### src/rtl/fetch_unit.sv
// Instruction-fetch stage: credit-limited request issue, in-order response capture,
// a DEPTH-entry prefetch queue toward decode, and redirect with stale-response dropping.
module fetch_unit #(
    parameter int              XLEN     = 32,
    parameter int              DEPTH    = 4,
    parameter logic [XLEN-1:0] RESET_PC = '0
) (
    input  logic            clk,
    input  logic            rst,
    output logic            imem_req_valid_o,
    input  logic            imem_req_ready_i,
    output logic [XLEN-1:0] imem_addr_o,
    input  logic            imem_rsp_valid_i,
    input  logic [31:0]     imem_rsp_data_i,
    input  logic            redirect_i,
    input  logic [XLEN-1:0] redirect_pc_i,
    output logic            instr_valid_o,
    input  logic            instr_ready_i,
    output logic [31:0]     instr_o,
    output logic [XLEN-1:0] pc_o,
    output logic [XLEN-1:0] pc_incr_o
);

    localparam int AW = $clog2(DEPTH);
    localparam int CW = AW + 1;
    localparam logic [CW:0]   DEPTH_EXT = (CW + 1)'(DEPTH);
    localparam logic [CW-1:0] DEPTH_CNT = CW'(DEPTH);

    logic [XLEN-1:0] fetch_pc;
    logic [XLEN-1:0] rsp_pc;
    logic [CW-1:0]   count;
    logic [CW-1:0]   outstanding;
    logic [CW-1:0]   drop_cnt;
    logic [AW-1:0]   wr_ptr;
    logic [AW-1:0]   rd_ptr;
    logic [31:0]     instr_mem [DEPTH];
    logic [XLEN-1:0] pc_mem    [DEPTH];

    logic            fire;
    logic            rsp;
    logic            push;
    logic            pop;
    logic [CW:0]     credits;
    logic [XLEN-1:0] redirect_target;

    // Queued plus in-flight fetches may never exceed DEPTH, so a response always has a slot.
    always_comb begin
        credits          = {1'b0, count} + {1'b0, outstanding};
        imem_req_valid_o = !rst && !redirect_i && (credits < DEPTH_EXT);
        fire             = imem_req_valid_o && imem_req_ready_i;
        rsp              = imem_rsp_valid_i && !rst;
        push             = rsp && !redirect_i && (drop_cnt == '0);
        instr_valid_o    = !rst && !redirect_i && (count != '0);
        pop              = instr_valid_o && instr_ready_i;
        redirect_target  = redirect_pc_i & ~(XLEN'(3));
    end

    assign imem_addr_o = fetch_pc;
    assign instr_o     = instr_mem[rd_ptr];
    assign pc_o        = pc_mem[rd_ptr];
    assign pc_incr_o   = pc_o + XLEN'(4);

    // Redirect flushes the queue and turns every remaining in-flight fetch into a drop.
    always_ff @(posedge clk) begin
        if (rst) begin
            fetch_pc    <= RESET_PC;
            rsp_pc      <= RESET_PC;
            count       <= '0;
            outstanding <= '0;
            drop_cnt    <= '0;
            wr_ptr      <= '0;
            rd_ptr      <= '0;
        end else if (redirect_i) begin
            fetch_pc    <= redirect_target;
            rsp_pc      <= redirect_target;
            count       <= '0;
            wr_ptr      <= '0;
            rd_ptr      <= '0;
            outstanding <= outstanding - CW'(rsp);
            drop_cnt    <= outstanding - CW'(rsp);
        end else begin
            if (fire) begin
                fetch_pc <= fetch_pc + XLEN'(4);
            end
            outstanding <= outstanding + CW'(fire) - CW'(rsp);
            if (rsp && (drop_cnt != '0)) begin
                drop_cnt <= drop_cnt - CW'(1);
            end
            if (push) begin
                rsp_pc <= rsp_pc + XLEN'(4);
                wr_ptr <= wr_ptr + AW'(1);
            end
            if (pop) begin
                rd_ptr <= rd_ptr + AW'(1);
            end
            count <= count + CW'(push) - CW'(pop);
        end
    end

    always_ff @(posedge clk) begin
        if (push) begin
            instr_mem[wr_ptr] <= imem_rsp_data_i;
            pc_mem[wr_ptr]    <= rsp_pc;
        end
    end

    // The credit rule makes these impossible with a well-behaved memory.
    always_ff @(posedge clk) begin
        if (!rst && push) begin
            assert (count != DEPTH_CNT);
        end
        if (!rst && rsp) begin
            assert (outstanding != '0);
        end
    end

endmodule

### config.mk
export PLATFORM = asap7
export DESIGN_NAME = fetch_unit
export DESIGN_NICKNAME = d
export VERILOG_FILES = /design/src/rtl/fetch_unit.sv
export SDC_FILE = /design/constraint.sdc
export NUM_CORES = 1
export LEC_CHECK = 0
export ABC_AREA = 1
export BUFFER_PORTS_ARGS = -buffer_cell BUFx2_ASAP7_75t_R
export CORE_MARGIN = 0.5
export CORE_UTILIZATION = 35
export CORNER = BC
export CTS_CLUSTER_DIAMETER = 25
export DETAILED_ROUTE_END_ITERATION = 16
export GPL_TIMING_DRIVEN = 0
export PLACE_DENSITY_LB_ADDON = 0.3
export SKIP_CTS_REPAIR_TIMING = 1
export SLEW_MARGIN = 30
export SYNTH_ARGS = -nofsm -noshare
export SYNTH_HDL_FRONTEND = slang
export SYNTH_SLANG_ARGS = --single-unit
### constraint.sdc
# times in ps, capacitances in fF
create_clock -name clk -period 289 [get_ports clk]
set_clock_uncertainty 20 [all_clocks]
set_input_delay 43.35 -clock clk [delete_from_list [all_inputs] [get_ports clk]]
set_output_delay 43.35 -clock clk [all_outputs]
set_load 5 [all_outputs]
## Yosys cells after proc, flatten, opt, wreduce, memory -nomap -nowiden

Memories as Yosys holds them, arrays and structs flattened. A register that Yosys moved wholly into a read port is not among the register bits.
Cells that the tools add are included.

- Input bits: 70
- Output and inout bits: 130
- Memories kept: 2
- Register bits: 77
- Bits in writable memories: 256
- Logic and storage cells: 55

- $add $sub $neg: 12
- Magnitude comparators: 1
- Muxes and demuxes: 13
- Reductions and logical operators: 18

Memories:

| name | depth | bits a word | read ports | clocked after Yosys merged registers in | write ports | line | RTL |
|---|---|---|---|---|---|---|---|
| instr_mem | 4 | 32 | 1 | 1 | 1 | 36 | `logic [31:0] instr_mem [DEPTH];` |
| pc_mem | 4 | 32 | 1 | 1 | 1 | 37 | `logic [XLEN-1:0] pc_mem [DEPTH];` |

Operators by type and width:

| cell | number |
|---|---|
| 2-to-1 mux 32 bit | 4 |
| adder 32 x 3 -> 32 bit (second input constant) | 3 |
| logical AND 1 bit | 9 |
| 2-to-1 mux 3 bit | 3 |
| subtractor 3 x 1 -> 3 bit | 3 |
| 2-to-1 mux 2 bit | 4 |
| adder 3 x 1 -> 3 bit | 2 |
| nonzero test 2 bit | 3 |
| nonzero test 3 bit | 2 |
| adder 2 x 1 -> 2 bit (second input constant) | 2 |
| adder 3 x 3 -> 4 bit | 1 |
| < comparator 4 x 3 -> 1 bit (second input constant) | 1 |
| logical NOT 3 bit | 1 |
| subtractor 3 x 1 -> 3 bit (second input constant) | 1 |
| logical NOT 1 bit | 2 |
| 2-to-1 mux 1 bit | 2 |
| OR reduction 2 bit | 1 |

## Longest topological paths before layout

Gate-level depths: netlist of the first run.

- Depth in word-level cells: 7
- Gate-level depth with buffers: 15
- Depth with buffers taken out: 13

## Worst setup path after synthesis of the first run

Ideal clock, no wire load.

- Path type: input-to-reg
- Start point: input port rst
- End point: register outstanding[2]
- Data required time: 253.9 ps
- Setup time: 15.1 ps
- Setup slack: -16.3 ps
- Stages: 15
- Buffers on the path: 2
- Arrival: 270.2 ps
- Cell sequence: BUFx6f -> INVx3 -> NAND2x2 -> INVx2 -> NAND2x1 -> OR3x1 -> INVx2 -> NAND2x2 -> INVx2 -> BUFx3 -> NAND2x1 -> AOI21x1 -> FAx1 -> AOI21x1 -> OA21x2

- Longest elaborated chain between the ends: 7
- Elaborated cells between the ends (all ways): 9
- Classes of those cells: add/sub (3); mux (1); reduce/logical (5)

RTL lines:

| item | line | RTL |
|---|---|---|
| start: declaration | 9 | `input logic rst,` |
| logical NOT 1 bit | -- |  |
| logical AND 1 bit (2 in a row) | 49 | `imem_req_valid_o = !rst && !redirect_i && (credits < DEPTH_EXT);` |
| via imem_req_valid_o | 10 | `output logic imem_req_valid_o,` |
| logical AND 1 bit | 50 | `fire = imem_req_valid_o && imem_req_ready_i;` |
| adder 3 x 1 -> 3 bit | 85 | `outstanding <= outstanding + CW'(fire) - CW'(rsp);` |
| subtractor 3 x 1 -> 3 bit | 85 |  |
| 2-to-1 mux 3 bit | 73 | `end else if (redirect_i) begin` |
| end signal: assignment | 79 | `outstanding <= outstanding - CW'(rsp);` |
| end signal: assignment | 85 |  |
| end: declaration | 32 | `logic [CW-1:0] outstanding;` |

The timed path passes the listed nets, and every way through them passes these cells.
A chain may end at the register's enable or synchronous reset.

==> results of run 1 <==
-- cell usage after synthesis (2+ instances only) --
master                  n  share of area
NAND2x1_ASAP7_75t_R   376           0.13
DFFHQNx1_ASAP7_75t_R  323           0.37
OA21x2_ASAP7_75t_R    284           0.11
NOR2x1_ASAP7_75t_R    207          0.070
AO21x1_ASAP7_75t_R    198          0.067
INVx1_ASAP7_75t_R     138          0.023
BUFx2_ASAP7_75t_R     112          0.032
AOI21x1_ASAP7_75t_R    77          0.035
OAI21x1_ASAP7_75t_R    75          0.034
AND2x2_ASAP7_75t_R     43          0.015
AND3x1_ASAP7_75t_R     42          0.014
XOR2x2_ASAP7_75t_R     29          0.018
NOR2x2_ASAP7_75t_R     21          0.012
OAI22x1_ASAP7_75t_R    20          0.011
OR4x1_ASAP7_75t_R      15         0.0059
NAND3x1_ASAP7_75t_R    14         0.0087
NAND2x2_ASAP7_75t_R    11         0.0062
OR2x2_ASAP7_75t_R      10         0.0034
BUFx12f_ASAP7_75t_R     9         0.0092
BUFx3_ASAP7_75t_R       7         0.0024
BUFx6f_ASAP7_75t_R      6         0.0034
INVx2_ASAP7_75t_R       6         0.0014
OR5x1_ASAP7_75t_R       6         0.0027
XNOR2x2_ASAP7_75t_R     5         0.0031
AND4x1_ASAP7_75t_R      4         0.0016
NOR3x1_ASAP7_75t_R      3         0.0019
OR3x1_ASAP7_75t_R       3         0.0010
AND2x4_ASAP7_75t_R      2         0.0011
AND5x1_ASAP7_75t_R      2        0.00090
FAx1_ASAP7_75t_R        2         0.0016
INVx3_ASAP7_75t_R       2        0.00057
XOR2x1_ASAP7_75t_R      2         0.0014
-- metrics by stage --
step,area (µm²),setup slack [ps],std cells,setup TNS (ps)
4_1_cts,289,-134,2547,-6910
3_5_place_dp,280,-54.8,2511,-2650
5_1_grt,319,-127,2828,-7093
6_report,319,-113,2828,-6015
3_3_place_gp,280,-53.1,2511,-2527
2_1_floorplan,259,-9.88,2070,-116
-- worst max-delay path by stage --
stage	depth (start not counted)	end	from
floorplan	14	pc_incr_o[31]	register
global placement	12	pc_incr_o[31]	register
detailed placement	12	pc_incr_o[31]	register
CTS	12	pc_incr_o[31]	register
global route	15	pc_incr_o[31]	register
finish	15	pc_incr_o[31]	register
-- power groups by stage --
stage	logic (µW)	registers [µW]	clock network [µW]
final	1970	2140	1400
after global routing	2040	2150	1460
after CTS	1660	2140	1410
after detailed placement	1660	2190	0
after global placement	1650	2190	0
after floorplan	1320	2180	0
-- area by class of cell --
| class | count | area [µm²] |
|---|---|---|
| clock buffers | 27 | 7.03 |
| clock inverters | 9 | 1.75 |
| multi-input cells | 1458 | 146 |
| repair buffers | 470 | 40.5 |
| flip-flops and latches | 323 | 94.2 |
| fillers | 3627 | 411 |
| plain buffers | 135 | 14.5 |
| well taps | 251 | 7.32 |
| repair inverters | 1 | 0.0875 |
| tie cells | 6 | 0.262 |
| inverters | 148 | 7.04 |
-- flip-flops by register name, summed over array words and instances (netlist names), named ones only --
name and flops:
drop_cnt 3, imem_addr_o 30, outstanding 3, instr_mem 128, rd_ptr 2, pc_mem 120, wr_ptr 2, rsp_pc 30
count 3
-- cells in the final DEF, fill, tap and decap left out, types with 3 or more instances in the layout --
master	synthesis	layout
AND2x4_ASAP7_75t_R	2	4
NOR2x1_ASAP7_75t_R	207	191
AND3x1_ASAP7_75t_R	42	42
INVx1_ASAP7_75t_R	138	132
NOR2x2_ASAP7_75t_R	21	37
NAND2x1_ASAP7_75t_R	376	367
BUFx8_ASAP7_75t_R	0	3
INVx2_ASAP7_75t_R	6	9
AO21x1_ASAP7_75t_R	198	198
BUFx2_ASAP7_75t_R	112	411
BUFx6f_ASAP7_75t_R	6	58
OAI21x1_ASAP7_75t_R	75	75
BUFx16f_ASAP7_75t_R	0	17
INVx3_ASAP7_75t_R	2	6
AND2x2_ASAP7_75t_R	43	41
OAI22x1_ASAP7_75t_R	20	20
DFFHQNx1_ASAP7_75t_R	323	323
XNOR2x2_ASAP7_75t_R	5	5
OR5x1_ASAP7_75t_R	6	6
BUFx4f_ASAP7_75t_R	1	13
AOI21x1_ASAP7_75t_R	77	77
NAND2x2_ASAP7_75t_R	11	20
XOR2x2_ASAP7_75t_R	29	29
TIELOx1_ASAP7_75t_R	1	6
BUFx12f_ASAP7_75t_R	9	23
OR2x2_ASAP7_75t_R	10	10
BUFx3_ASAP7_75t_R	7	102
NAND3x1_ASAP7_75t_R	14	13
AND4x1_ASAP7_75t_R	4	4
OR3x1_ASAP7_75t_R	3	3
OR4x1_ASAP7_75t_R	15	15
OA21x2_ASAP7_75t_R	284	284
-- cells by family (layout without fill, tap and decap cells) --
family	after synthesis	after routing	share of synthesized area
buf+inv	283	790	0.0734
flops	323	323	0.365
xor+xnor	37	37	0.0232
other cells	1	6	0.000170
simple gates	760	760	0.273
compound gates	659	659	0.263
fa+ha+maj	2	2	0.00158
-- worst register-to-register path: stages, from the launching register on --
cell and delay [ps]:
DFFHQNx1_ASAP7_75t_R 48, AND2x2_ASAP7_75t_R 22, NAND2x1_ASAP7_75t_R 15, OR5x1_ASAP7_75t_R 32, BUFx2_ASAP7_75t_R 24, BUFx2_ASAP7_75t_R 36, BUFx2_ASAP7_75t_R 35, OA21x2_ASAP7_75t_R 25
BUFx2_ASAP7_75t_R 13
-- layer usage --
metal | vias to the layer above | global-route usage
M1 | 7713 | -
M2 | 10900 | 0.231
M3 | 958 | 0.199
M4 | 120 | 0.0174
M5 | 0 | 0.0115
M6 | 0 | 0
M7 | - | 0
==> results.py, run 1 <==
metrics = {
    "synth": {
        "syn_area_per_cell_um2": 0.125,
        "async_reset_ff_frac": 0,
        "synth.cell_area_um2": 258,
        "yosys_warnings": 1,
        "synthesis.instances": 2065,
        "synth_flop_cell": "DFFHQNx1_ASAP7_75t_R",
        "ys_ff_latch": 323,
        "yosysSeqAreaShare": 0.365,
        "post_synth_num_cell_types": 43,
    },
    "global_route": {
        "grt_use_total": 0.0950,
        "first_pass_grt_wire_length_mm": 9.58,
        "grt_remaining_overflow": 0,
        "first_global_vias": 17000,
        "grt_start_max_net_pins": 26,
    },
    "critical_path": {
        "worstPathBufferInverterCount": 7,
        "number_of_cells_on_the_worst_reg_to_reg_path": 8,
        "end_kind": "output port",
        "worst_path_largest_cell_delay_ps": 38,
        "critical-path-slowest-cell": "DFFHQNx1_ASAP7_75t_R",
        "critPathMostFrequentCell": "BUFx12f_ASAP7_75t_R",
        "critical_path.reg2reg.endpoint": "instr_mem[2][1]",
        "timing.reg2reg.setup_slack_ps": 12,
        "timing.critical_path.cells": "BUFx12 -> INVx8 -> BUFx12f -> BUFx12f -> BUFx12f -> NOR2x2 -> OAI22x1 -> NOR2x1 -> NAND2x2 -> INVx1 -> NAND2x1 -> NOR2x1 -> NAND2x2 -> XNOR2x1 -> BUFx3",
        "start_kind": "register",
        "critPathArrivalTime_ps": 338,
        "critPathTopFamily": "buffers and inverters",
        "critical_path.reg2reg.startpoint": "drop_cnt[0]",
        "crit_type": "register to output port",
        "timing.critical_path.required_ps": 226,
        "path_max_fanout": 8,
    },
    "clock_network": {
        "insertion_delay_ps": 73,
        "htreeDepth": 1,
        "cts_sinks": 323,
        "tritoncts": "built",
        "clkSlewWorstSetupHoldPaths_ps": 21,
        "ctsRootBufferMaster": "BUFx8_ASAP7_75t_R",
        "clockBufferDepth": 3,
        "numCtsBuffers": 20,
    },
    "route": {
        "max_used_layer": "M5",
        "routed_wire_length_mm": 6.67,
        "route.vias.total": 19700,
        "wire_per_inst_um": 2.36,
        "route.detailed.drc": 0,
        "m3_layer_wire_length_in_the_routed_design_mm": 3.36,
        "route.detailed.vias_per_inst": 6.95,
        "route.antenna.remaining_nets": 0,
        "detailedRoute.firstPassIterationCount": 3,
        "wl_m4_um": 469,
        "wl_m2_mm": 2.73,
        "detail_route.iter0.violations": 229,
    },
    "pwr": {
        "netSwitchingFraction": 0.331,
        "comb_power_share": 0.357,
        "leakage_uw": 0.223,
        "switching_power_of_the_nets_uw": 1820,
        "cell_internal_pwr_uw": 3690,
        "seq_power_share": 0.388,
        "power_per_cell_area_nw_per_um2": 17300,
        "peakVddDrop_v": 0.0105,
        "power_uw": 5510,
        "share_clk_of_total_power": 0.254,
    },
    "timing": {
        "setup_violations": 91,
        "timing.final.crit_period_ps": 402,
        "max_slew_margin": 0.815,
        "hold_ws_ps": 1.96,
        "rsz0062_at_grt": "true",
        "fin_crit_sh": 1.39,
        "timing_max_transition_violations_final": 0,
        "hold_viol_final": 0,
        "slew_worst_pin_ps": 59.1,
        "max_freq_ghz": 2.49,
        "setup_slack_ps": -113,
    },
    "place": {
        "hpwlAfterDp_mm": 4.80,
        "io_buffer_count": 190,
        "gpl.final_weighted_congestion": 0.548,
    },
    "worst_hold_path": {
        "hold_start": "imem_rsp_data_i[10]",
        "holdCritPathClass": "primary input to register",
        "worst_hold_path.num_cells": 5,
        "whs_endpoint": "instr_mem[0][10]",
    },
    "floorplan": {
        "row_count": 100,
        "die_height_um": 28.1,
        "start_util": 0.353,
        "floorplan.die_area_um2": 792,
        "ioPinCount": 200,
        "die_width_um": 28.1,
        "core_area_um2": 730,
    },
    "finish": {
        "nets": 2635,
        "finalCoreUtilization": 0.437,
        "antenna_cells": 0,
        "synthToLayoutAreaGrowth_pct": 23.8,
        "drive_above_1_share": 0.424,
    },
    "outcome": {
        "failed_checks": "setup timing",
        "run_status": "finished, violations left",
    },
    "job": {
        "drv_cap": 0,
    },
}
(Power assumes the default switching activity.)
==> inputs of run 2 (changes only) <==
--- a/config.mk
+++ b/config.mk
@@ -5,7 +5,7 @@
 export SDC_FILE = /design/constraint.sdc
 export NUM_CORES = 1
 export LEC_CHECK = 0
-export ABC_AREA = 1
+export ABC_AREA = 0
 export BUFFER_PORTS_ARGS = -buffer_cell BUFx2_ASAP7_75t_R
 export CORE_MARGIN = 0.5
 export CORE_UTILIZATION = 35
==> run 2 against run 1 <==
The flow still finishes with violations (setup timing). Synthesized area decreased by 8.2%. Sequential share of layout area grew 1.9 points. Combinational power up 4%. Critical path depth is 5 lower. Core utilization grew 1.0 points. Clock power is essentially flat. Routed wire length fell by 6.3%. Setup slack got worse by 8.2 ps. Synthesized cell count shrank 7.5%. Die area fell by 7.9%. Sequential cell count unchanged. Critical endpoint is now pc_incr_o[17].
==> results.py, run 2 <==
metrics = {
    "outcome": {
        "run_status": "finished, violations left",
        "failed_checks": "setup timing",
    },
    "floorplan": {
        "start_util": 0.352,
        "row_count": 96,
        "ioPinCount": 200,
        "die_height_um": 27.0,
        "die_width_um": 27.0,
        "core_area_um2": 672,
        "floorplan.die_area_um2": 729,
    },
    "finish": {
        "multi_input_comb_area_um2": 126,
        "synthToLayoutAreaGrowth_pct": 26.9,
        "nets": 2455,
        "drive_above_1_share": 0.490,
        "seq_cell_area_um2": 94.3,
        "regMostFlops": "instr_mem",
        "layout.filler_cells": 3275,
        "layout.cells.most_common_list": "BUFx2_ASAP7_75t_R (400), DFFHQNx1_ASAP7_75t_R (315), AO21x1_ASAP7_75t_R (230), INVx1_ASAP7_75t_R (170), NAND2x1_ASAP7_75t_R (162)",
        "layout_top_registers": "instr_mem: 128 flops, pc_mem: 120 flops",
        "finalCoreUtilization": 0.447,
        "antenna_cells": 0,
        "largest_reg_flops": 128,
        "final_common_cell": "BUFx2_ASAP7_75t_R",
    },
    "synth": {
        "ys_ff_latch": 323,
        "synthesis.instances": 1911,
        "yosysSeqAreaShare": 0.398,
        "yosys.cell_count.top_type": "DFFHQNx1_ASAP7_75t_R",
        "yosys_warnings": 1,
        "synth_area_leaders": "DFFHQNx1_ASAP7_75t_R (40%), AO21x1_ASAP7_75t_R (8.9%), NAND2x1_ASAP7_75t_R (6.3%)",
        "synth_flop_cell": "DFFHQNx1_ASAP7_75t_R",
        "syn_area_per_cell_um2": 0.124,
        "synth_common_cells": "DFFHQNx1_ASAP7_75t_R (323), AO21x1_ASAP7_75t_R (242), INVx1_ASAP7_75t_R (173)",
        "synth.cell_area_um2": 237,
        "post_synth_num_cell_types": 35,
        "yosys.area.top_type": "DFFHQNx1_ASAP7_75t_R",
        "async_reset_ff_frac": 0,
        "yosys.area.top_type_share": 0.398,
    },
    "route": {
        "detailedRoute.firstPassIterationCount": 6,
        "route.vias.total": 18500,
        "routed_wire_length_mm": 6.25,
        "route.detailed.vias_per_inst": 7.01,
        "wl_m2_mm": 2.71,
        "wire_per_inst_um": 2.37,
        "route.detailed.drc": 0,
        "detail_route.iter0.violations": 316,
        "m3_layer_wire_length_in_the_routed_design_mm": 2.99,
        "route.antenna.remaining_nets": 0,
        "wl_m4_um": 424,
    },
    "pwr": {
        "power_per_cell_area_nw_per_um2": 18800,
        "peakVddDrop_v": 0.00622,
        "leakage_uw": 0.228,
    },
    "global_route": {
        "first_global_vias": 15800,
        "grt_remaining_overflow": 0,
        "grt_use_total": 0.0961,
        "grt_start_max_net_pins": 26,
        "first_pass_grt_wire_length_mm": 8.93,
    },
    "place": {
        "hpwlAfterDp_mm": 4.46,
        "io_buffer_count": 189,
        "gpl.final_weighted_congestion": 0.555,
    },
    "critical_path": {
        "worst_path_largest_cell_delay_ps": 50,
        "timing.critical_path.cells": "BUFx6f -> BUFx12f -> NAND2x2 -> OA211x2 -> OA222x2 -> AND4x2 -> AND4x2 -> AND3x4 -> XOR2x2 -> BUFx6f",
        "critPathTopFamily": "simple AND/OR/NAND/NOR gates",
        "timing.reg2reg.setup_slack_ps": -3,
        "worstPathBufferInverterCount": 3,
        "worst-path-stages": 10,
        "start_kind": "register",
        "number_of_cells_on_the_worst_reg_to_reg_path": 9,
        "timing.critical_path.required_ps": 226,
        "critical-path-slowest-cell": "DFFHQNx2_ASAP7_75t_R",
        "critical_path.reg2reg.startpoint": "rsp_pc[3]",
        "critPathArrivalTime_ps": 346,
        "path_max_fanout": 6,
        "crit_type": "register to output port",
        "worst_setup_path_endpoint": "pc_incr_o[17]",
        "end_kind": "output port",
        "critical_path.reg2reg.endpoint": "rsp_pc[27]",
    },
    "timing": {
        "setup_tns_ps": -6475,
        "timing.final.crit_period_ps": 410,
        "fin_crit_sh": 1.42,
        "slew_worst_pin_ps": 58.7,
        "setup_violations": 93,
        "max_slew_margin": 0.817,
        "timing_max_transition_violations_final": 0,
        "max_freq_ghz": 2.44,
        "hold_viol_final": 0,
        "rsz0062_at_grt": "true",
        "setup_slack_ps": -121,
    },
    "clock_network": {
        "clkSlewWorstSetupHoldPaths_ps": 16,
        "clockBufferDepth": 3,
        "insertion_delay_ps": 69,
        "htreeDepth": 1,
        "numCtsBuffers": 18,
        "ctsRootBufferMaster": "BUFx8_ASAP7_75t_R",
        "tritoncts": "built",
        "cts_sinks": 323,
    },
    "job": {
        "drv_cap": 0,
    },
    "worst_hold_path": {
        "holdCritPathClass": "primary input to register",
    },
}
run 2: worst min path at each step:
| stage | startpoint | end | slack (ps) | cells past startpoint |
|---|---|---|---|---|
| floorplan | pc_mem[2][30] | pc_mem[2][30] | 15 | 1 |
| global placement | pc_mem[2][28] | pc_mem[2][28] | 15 | 1 |
| detailed placement | pc_mem[2][28] | pc_mem[2][28] | 16 | 1 |
| CTS | redirect_pc_i[14] | imem_addr_o[14] | -33 | 2 |
| global route | redirect_pc_i[27] | rsp_pc[27] | 2 | 6 |
| finish | redirect_pc_i[24] | rsp_pc[24] | 4 | 5 |
run 2: cell families (layout without fill, tap and decap cells):
kind of cell	after synthesis	in the layout	synth area share
compound gates	593	593	0.257
other cells	1	6	0.000185
buf+inv	343	821	0.0856
flops	323	323	0.398
simple gates	606	607	0.228
fa+ha+maj	2	2	0.00172
xor+xnor	43	43	0.0293
run 2: metal layers:
| layer | track usage | vias to the layer above | part of all wire |
|---|---|---|---|
| M1 | - | 7227 | - |
| M2 | 0.245 | 10100 | 0.43 |
| M3 | 0.190 | 1022 | 0.48 |
| M4 | 0.0149 | 147 | 0.068 |
| M5 | 0.0186 | 0 | 0.022 |
| M6 | 0 | 0 | 0 |
| M7 | 0 | - | 0 |
run 2: power by group:
group          switching [µW]  leakage, µW  total [µW]  internal (µW)
clock network             628      0.00799        1400            770
registers                 158       0.0486        2200           2050
logic                     975        0.172        2050           1080
total                    1760        0.228        5660           3900
run 2: layout make-up:
| type | count | share of cell area |
|---|---|---|
| tap | 241 | 0.0234 |
| multi-input combinational | 1245 | 0.418 |
| inverter | 173 | 0.0254 |
| buffer | 156 | 0.0540 |
| sequential | 323 | 0.314 |
| clock buffer | 28 | 0.0260 |
| tie | 6 | 0.000874 |
| clock inverter | 4 | 0.00107 |
| timing repair buffer | 460 | 0.137 |
run 2: per-stage QoR:
| step | setup slack [ps] | hold WS (ps) | cells | power [µW] | area, µm² |
|---|---|---|---|---|---|
| finish | -121 | 3.78 | 2636 | 5660 | 300 |
| global route | -132 | 1.60 | 2636 | 5800 | 300 |
| CTS | -154 | -32.6 | 2378 | 5340 | 267 |
| detailed placement | -77.6 | 15.8 | 2346 | 3990 | 259 |
| global placement | -76.9 | 15.4 | 2346 | 3980 | 259 |
| floorplan | -27.5 | 14.6 | 1916 | 3590 | 238 |
run 2: tightest hold or removal path: stages:
cell	delay (ps)
BUFx2_ASAP7_75t_R	10
BUFx2_ASAP7_75t_R	14
NAND2x1_ASAP7_75t_R	11
AOI21x1_ASAP7_75t_R	8
OA21x2_ASAP7_75t_R	16
==> inputs of run 3 (changes only) <==
--- a/config.mk
+++ b/config.mk
@@ -7,6 +7,7 @@
 export LEC_CHECK = 0
 export ABC_AREA = 0
 export BUFFER_PORTS_ARGS = -buffer_cell BUFx2_ASAP7_75t_R
+export CORE_ASPECT_RATIO = 0.6
 export CORE_MARGIN = 0.5
 export CORE_UTILIZATION = 35
 export CORNER = BC
@@ -14,6 +15,7 @@
 export DETAILED_ROUTE_END_ITERATION = 16
 export GPL_TIMING_DRIVEN = 0
 export PLACE_DENSITY_LB_ADDON = 0.3
+export SETUP_SLACK_MARGIN = 5.0
 export SKIP_CTS_REPAIR_TIMING = 1
 export SLEW_MARGIN = 30
 export SYNTH_ARGS = -nofsm -noshare
==> run 3 against run 2 <==
The run still ends with setup timing unresolved. Combinational power decreased by 5%. Non-clock buffer count decreased by 42. Design area decreased by 3.4%. Register-to-register slack got worse by 20 ps. Sequential power about the same. Core utilization decreased by 1.3 points. Hold slack got worse by 2.5 ps. Die area increased by 0.24%.
==> results.py, run 3 (same netlist as run 2, synthesis figures left out) <==
metrics = {
    "outcome": {
        "run_status": "finished, violations left",
        "failed_checks": "setup timing",
    },
    "global_route": {
        "grt_remaining_overflow": 0,
        "grt_use_total": 0.0976,
        "grt_start_max_net_pins": 27,
        "first_global_vias": 16100,
        "first_pass_grt_wire_length_mm": 8.98,
        "global_route.peak_usage_layer": "M2",
        "grt.m2_usage": 0.272,
        "grt_util_m3": 0.170,
        "groute.layer.m4.usage": 0.0232,
    },
    "critical_path": {
        "critPathArrivalTime_ps": 348,
        "start_kind": "register",
        "end_kind": "output port",
        "timing.reg2reg.setup_slack_ps": -23,
        "timing.critical_path.required_ps": 226,
        "timing.critical_path.cells": "BUFx3 -> BUFx6f -> BUFx12f -> OA211x2 -> OA222x2 -> AND3x1 -> AND2x4 -> AND4x1 -> XOR2x2 -> BUFx3",
        "critical_path.reg2reg.endpoint": "rsp_pc[29]",
        "worstPathBufferInverterCount": 4,
        "path_max_fanout": 10,
        "number_of_cells_on_the_worst_reg_to_reg_path": 9,
        "critical_path.reg2reg.startpoint": "rsp_pc[4]",
        "critical-path-slowest-cell": "DFFHQNx1_ASAP7_75t_R",
        "critPathMostFrequentCell": "BUFx3_ASAP7_75t_R",
        "critPathTopFamily": "simple AND/OR/NAND/NOR gates",
        "worst_path_largest_cell_delay_ps": 42,
        "crit_type": "register to output port",
    },
    "timing": {
        "slew_worst_pin_ps": 60.2,
        "fin_crit_sh": 1.42,
        "timing_max_transition_violations_final": 0,
        "setup_tns_ps": -5871,
        "setup_violations": 111,
        "max_slew_margin": 0.812,
        "timing.final.crit_period_ps": 411,
        "max_freq_ghz": 2.43,
        "hold_viol_final": 0,
        "setup_slack_ps": -122,
        "rsz0062_at_grt": "true",
    },
    "route": {
        "route.antenna.remaining_nets": 0,
        "route.vias.total": 19000,
        "route.detailed.vias_per_inst": 7.48,
        "detailedRoute.firstPassIterationCount": 4,
        "wire_per_inst_um": 2.51,
        "routed_wire_length_mm": 6.38,
        "detail_route.iter0.violations": 343,
        "route.detailed.drc": 0,
    },
    "worst_hold_path": {
        "hold_start": "redirect_pc_i[27]",
        "whs_endpoint": "rsp_pc[27]",
        "holdCritPathClass": "primary input to register",
        "worst_hold_path.num_cells": 6,
    },
    "floorplan": {
        "ioPinCount": 200,
        "start_util": 0.354,
        "row_count": 74,
        "die_height_um": 21.1,
        "die_width_um": 34.6,
        "core_area_um2": 669,
        "floorplan.die_area_um2": 731,
    },
    "finish": {
        "layout_top_registers": "instr_mem: 128 flops, pc_mem: 120 flops",
        "synthToLayoutAreaGrowth_pct": 22.6,
        "regMostFlops": "instr_mem",
        "finalCoreUtilization": 0.434,
        "drive_above_1_share": 0.466,
        "nets": 2413,
        "largest_reg_flops": 128,
        "antenna_cells": 0,
        "final_common_cell": "BUFx2_ASAP7_75t_R",
        "layout.cells.most_common_list": "BUFx2_ASAP7_75t_R (423), DFFHQNx1_ASAP7_75t_R (319), AO21x1_ASAP7_75t_R (236), INVx1_ASAP7_75t_R (171), NAND2x1_ASAP7_75t_R (165)",
        "fin_area_um2": 290,
    },
    "place": {
        "io_buffer_count": 189,
        "dpl-instance-area_um2": 258,
        "gpl.final_weighted_congestion": 0.575,
        "hpwlAfterDp_mm": 4.64,
    },
    "clock_network": {
        "cts_sinks": 323,
        "clockBufferDepth": 3,
        "clkSlewWorstSetupHoldPaths_ps": 19,
        "insertion_delay_ps": 68,
        "ctsRootBufferMaster": "BUFx8_ASAP7_75t_R",
        "numCtsBuffers": 18,
        "tritoncts": "built",
        "htreeDepth": 1,
    },
    "pwr": {
        "leakage_uw": 0.213,
        "power_per_cell_area_nw_per_um2": 19200,
        "peakVddDrop_v": 0.00770,
    },
    "job": {
        "drv_cap": 0,
    },
}
==> run 3: final cells by class <==
| cell class | count | area [µm²] |
|---|---|---|
| multi-input cells | 1245 | 124 |
| inverters | 173 | 7.64 |
| repair buffers | 406 | 33.3 |
| well taps | 186 | 5.42 |
| flip-flops and latches | 323 | 94.2 |
| fillers | 3195 | 379 |
| tie cells | 6 | 0.262 |
| plain buffers | 168 | 16.7 |
| clock buffers | 27 | 7.79 |
| clock inverters | 5 | 0.802 |
==> run 3: how the worst max path moves through the flow <==
| stage | slack [ps] | depth (start not counted) | endpoint |
|---|---|---|---|
| finish | -122 | 10 | pc_incr_o[26] |
| detailed placement | -73 | 9 | pc_incr_o[17] |
| CTS | -147 | 9 | pc_incr_o[17] |
| global placement | -73 | 9 | pc_incr_o[17] |
| global route | -132 | 12 | pc_incr_o[29] |
| floorplan | -27 | 9 | pc_incr_o[17] |
==> run 3: metal layers <==
metal | wire (µm) | vias to the layer above
M1 | - | 7143
M2 | 2900 | 10400
M3 | 2710 | 1266
M4 | 655 | 189
M5 | 115 | 2
M6 | 3 | 0
M7 | 0 | -
==> run 3: tightest hold or removal path: stages <==
cell	delay, ps
BUFx2_ASAP7_75t_R	10
BUFx2_ASAP7_75t_R	12
BUFx2_ASAP7_75t_R	13
NAND2x1_ASAP7_75t_R	6
OA21x2_ASAP7_75t_R	13
NOR2x1_ASAP7_75t_R	6
==> run 3: power by group <==
part           internal (µW)  switching [µW]  leakage, µW
Combinational            986             962        0.156
Clock                    780             646      0.00831
Sequential              2040             157       0.0484
==> run 3: per-stage QoR <==
| stage | hold WS (ps) | instances | worst slack [ps] | power [µW] |
|---|---|---|---|---|
| floorplan | 14.6 | 1916 | -27.5 | 3590 |
| global placement | 15.4 | 2291 | -72.8 | 3980 |
| detailed placement | 15.7 | 2291 | -73.0 | 4000 |
| CTS | -35.1 | 2323 | -147 | 5380 |
| global route | 0.425 | 2539 | -132 | 5710 |
| finish | 1.33 | 2539 | -122 | 5580 |
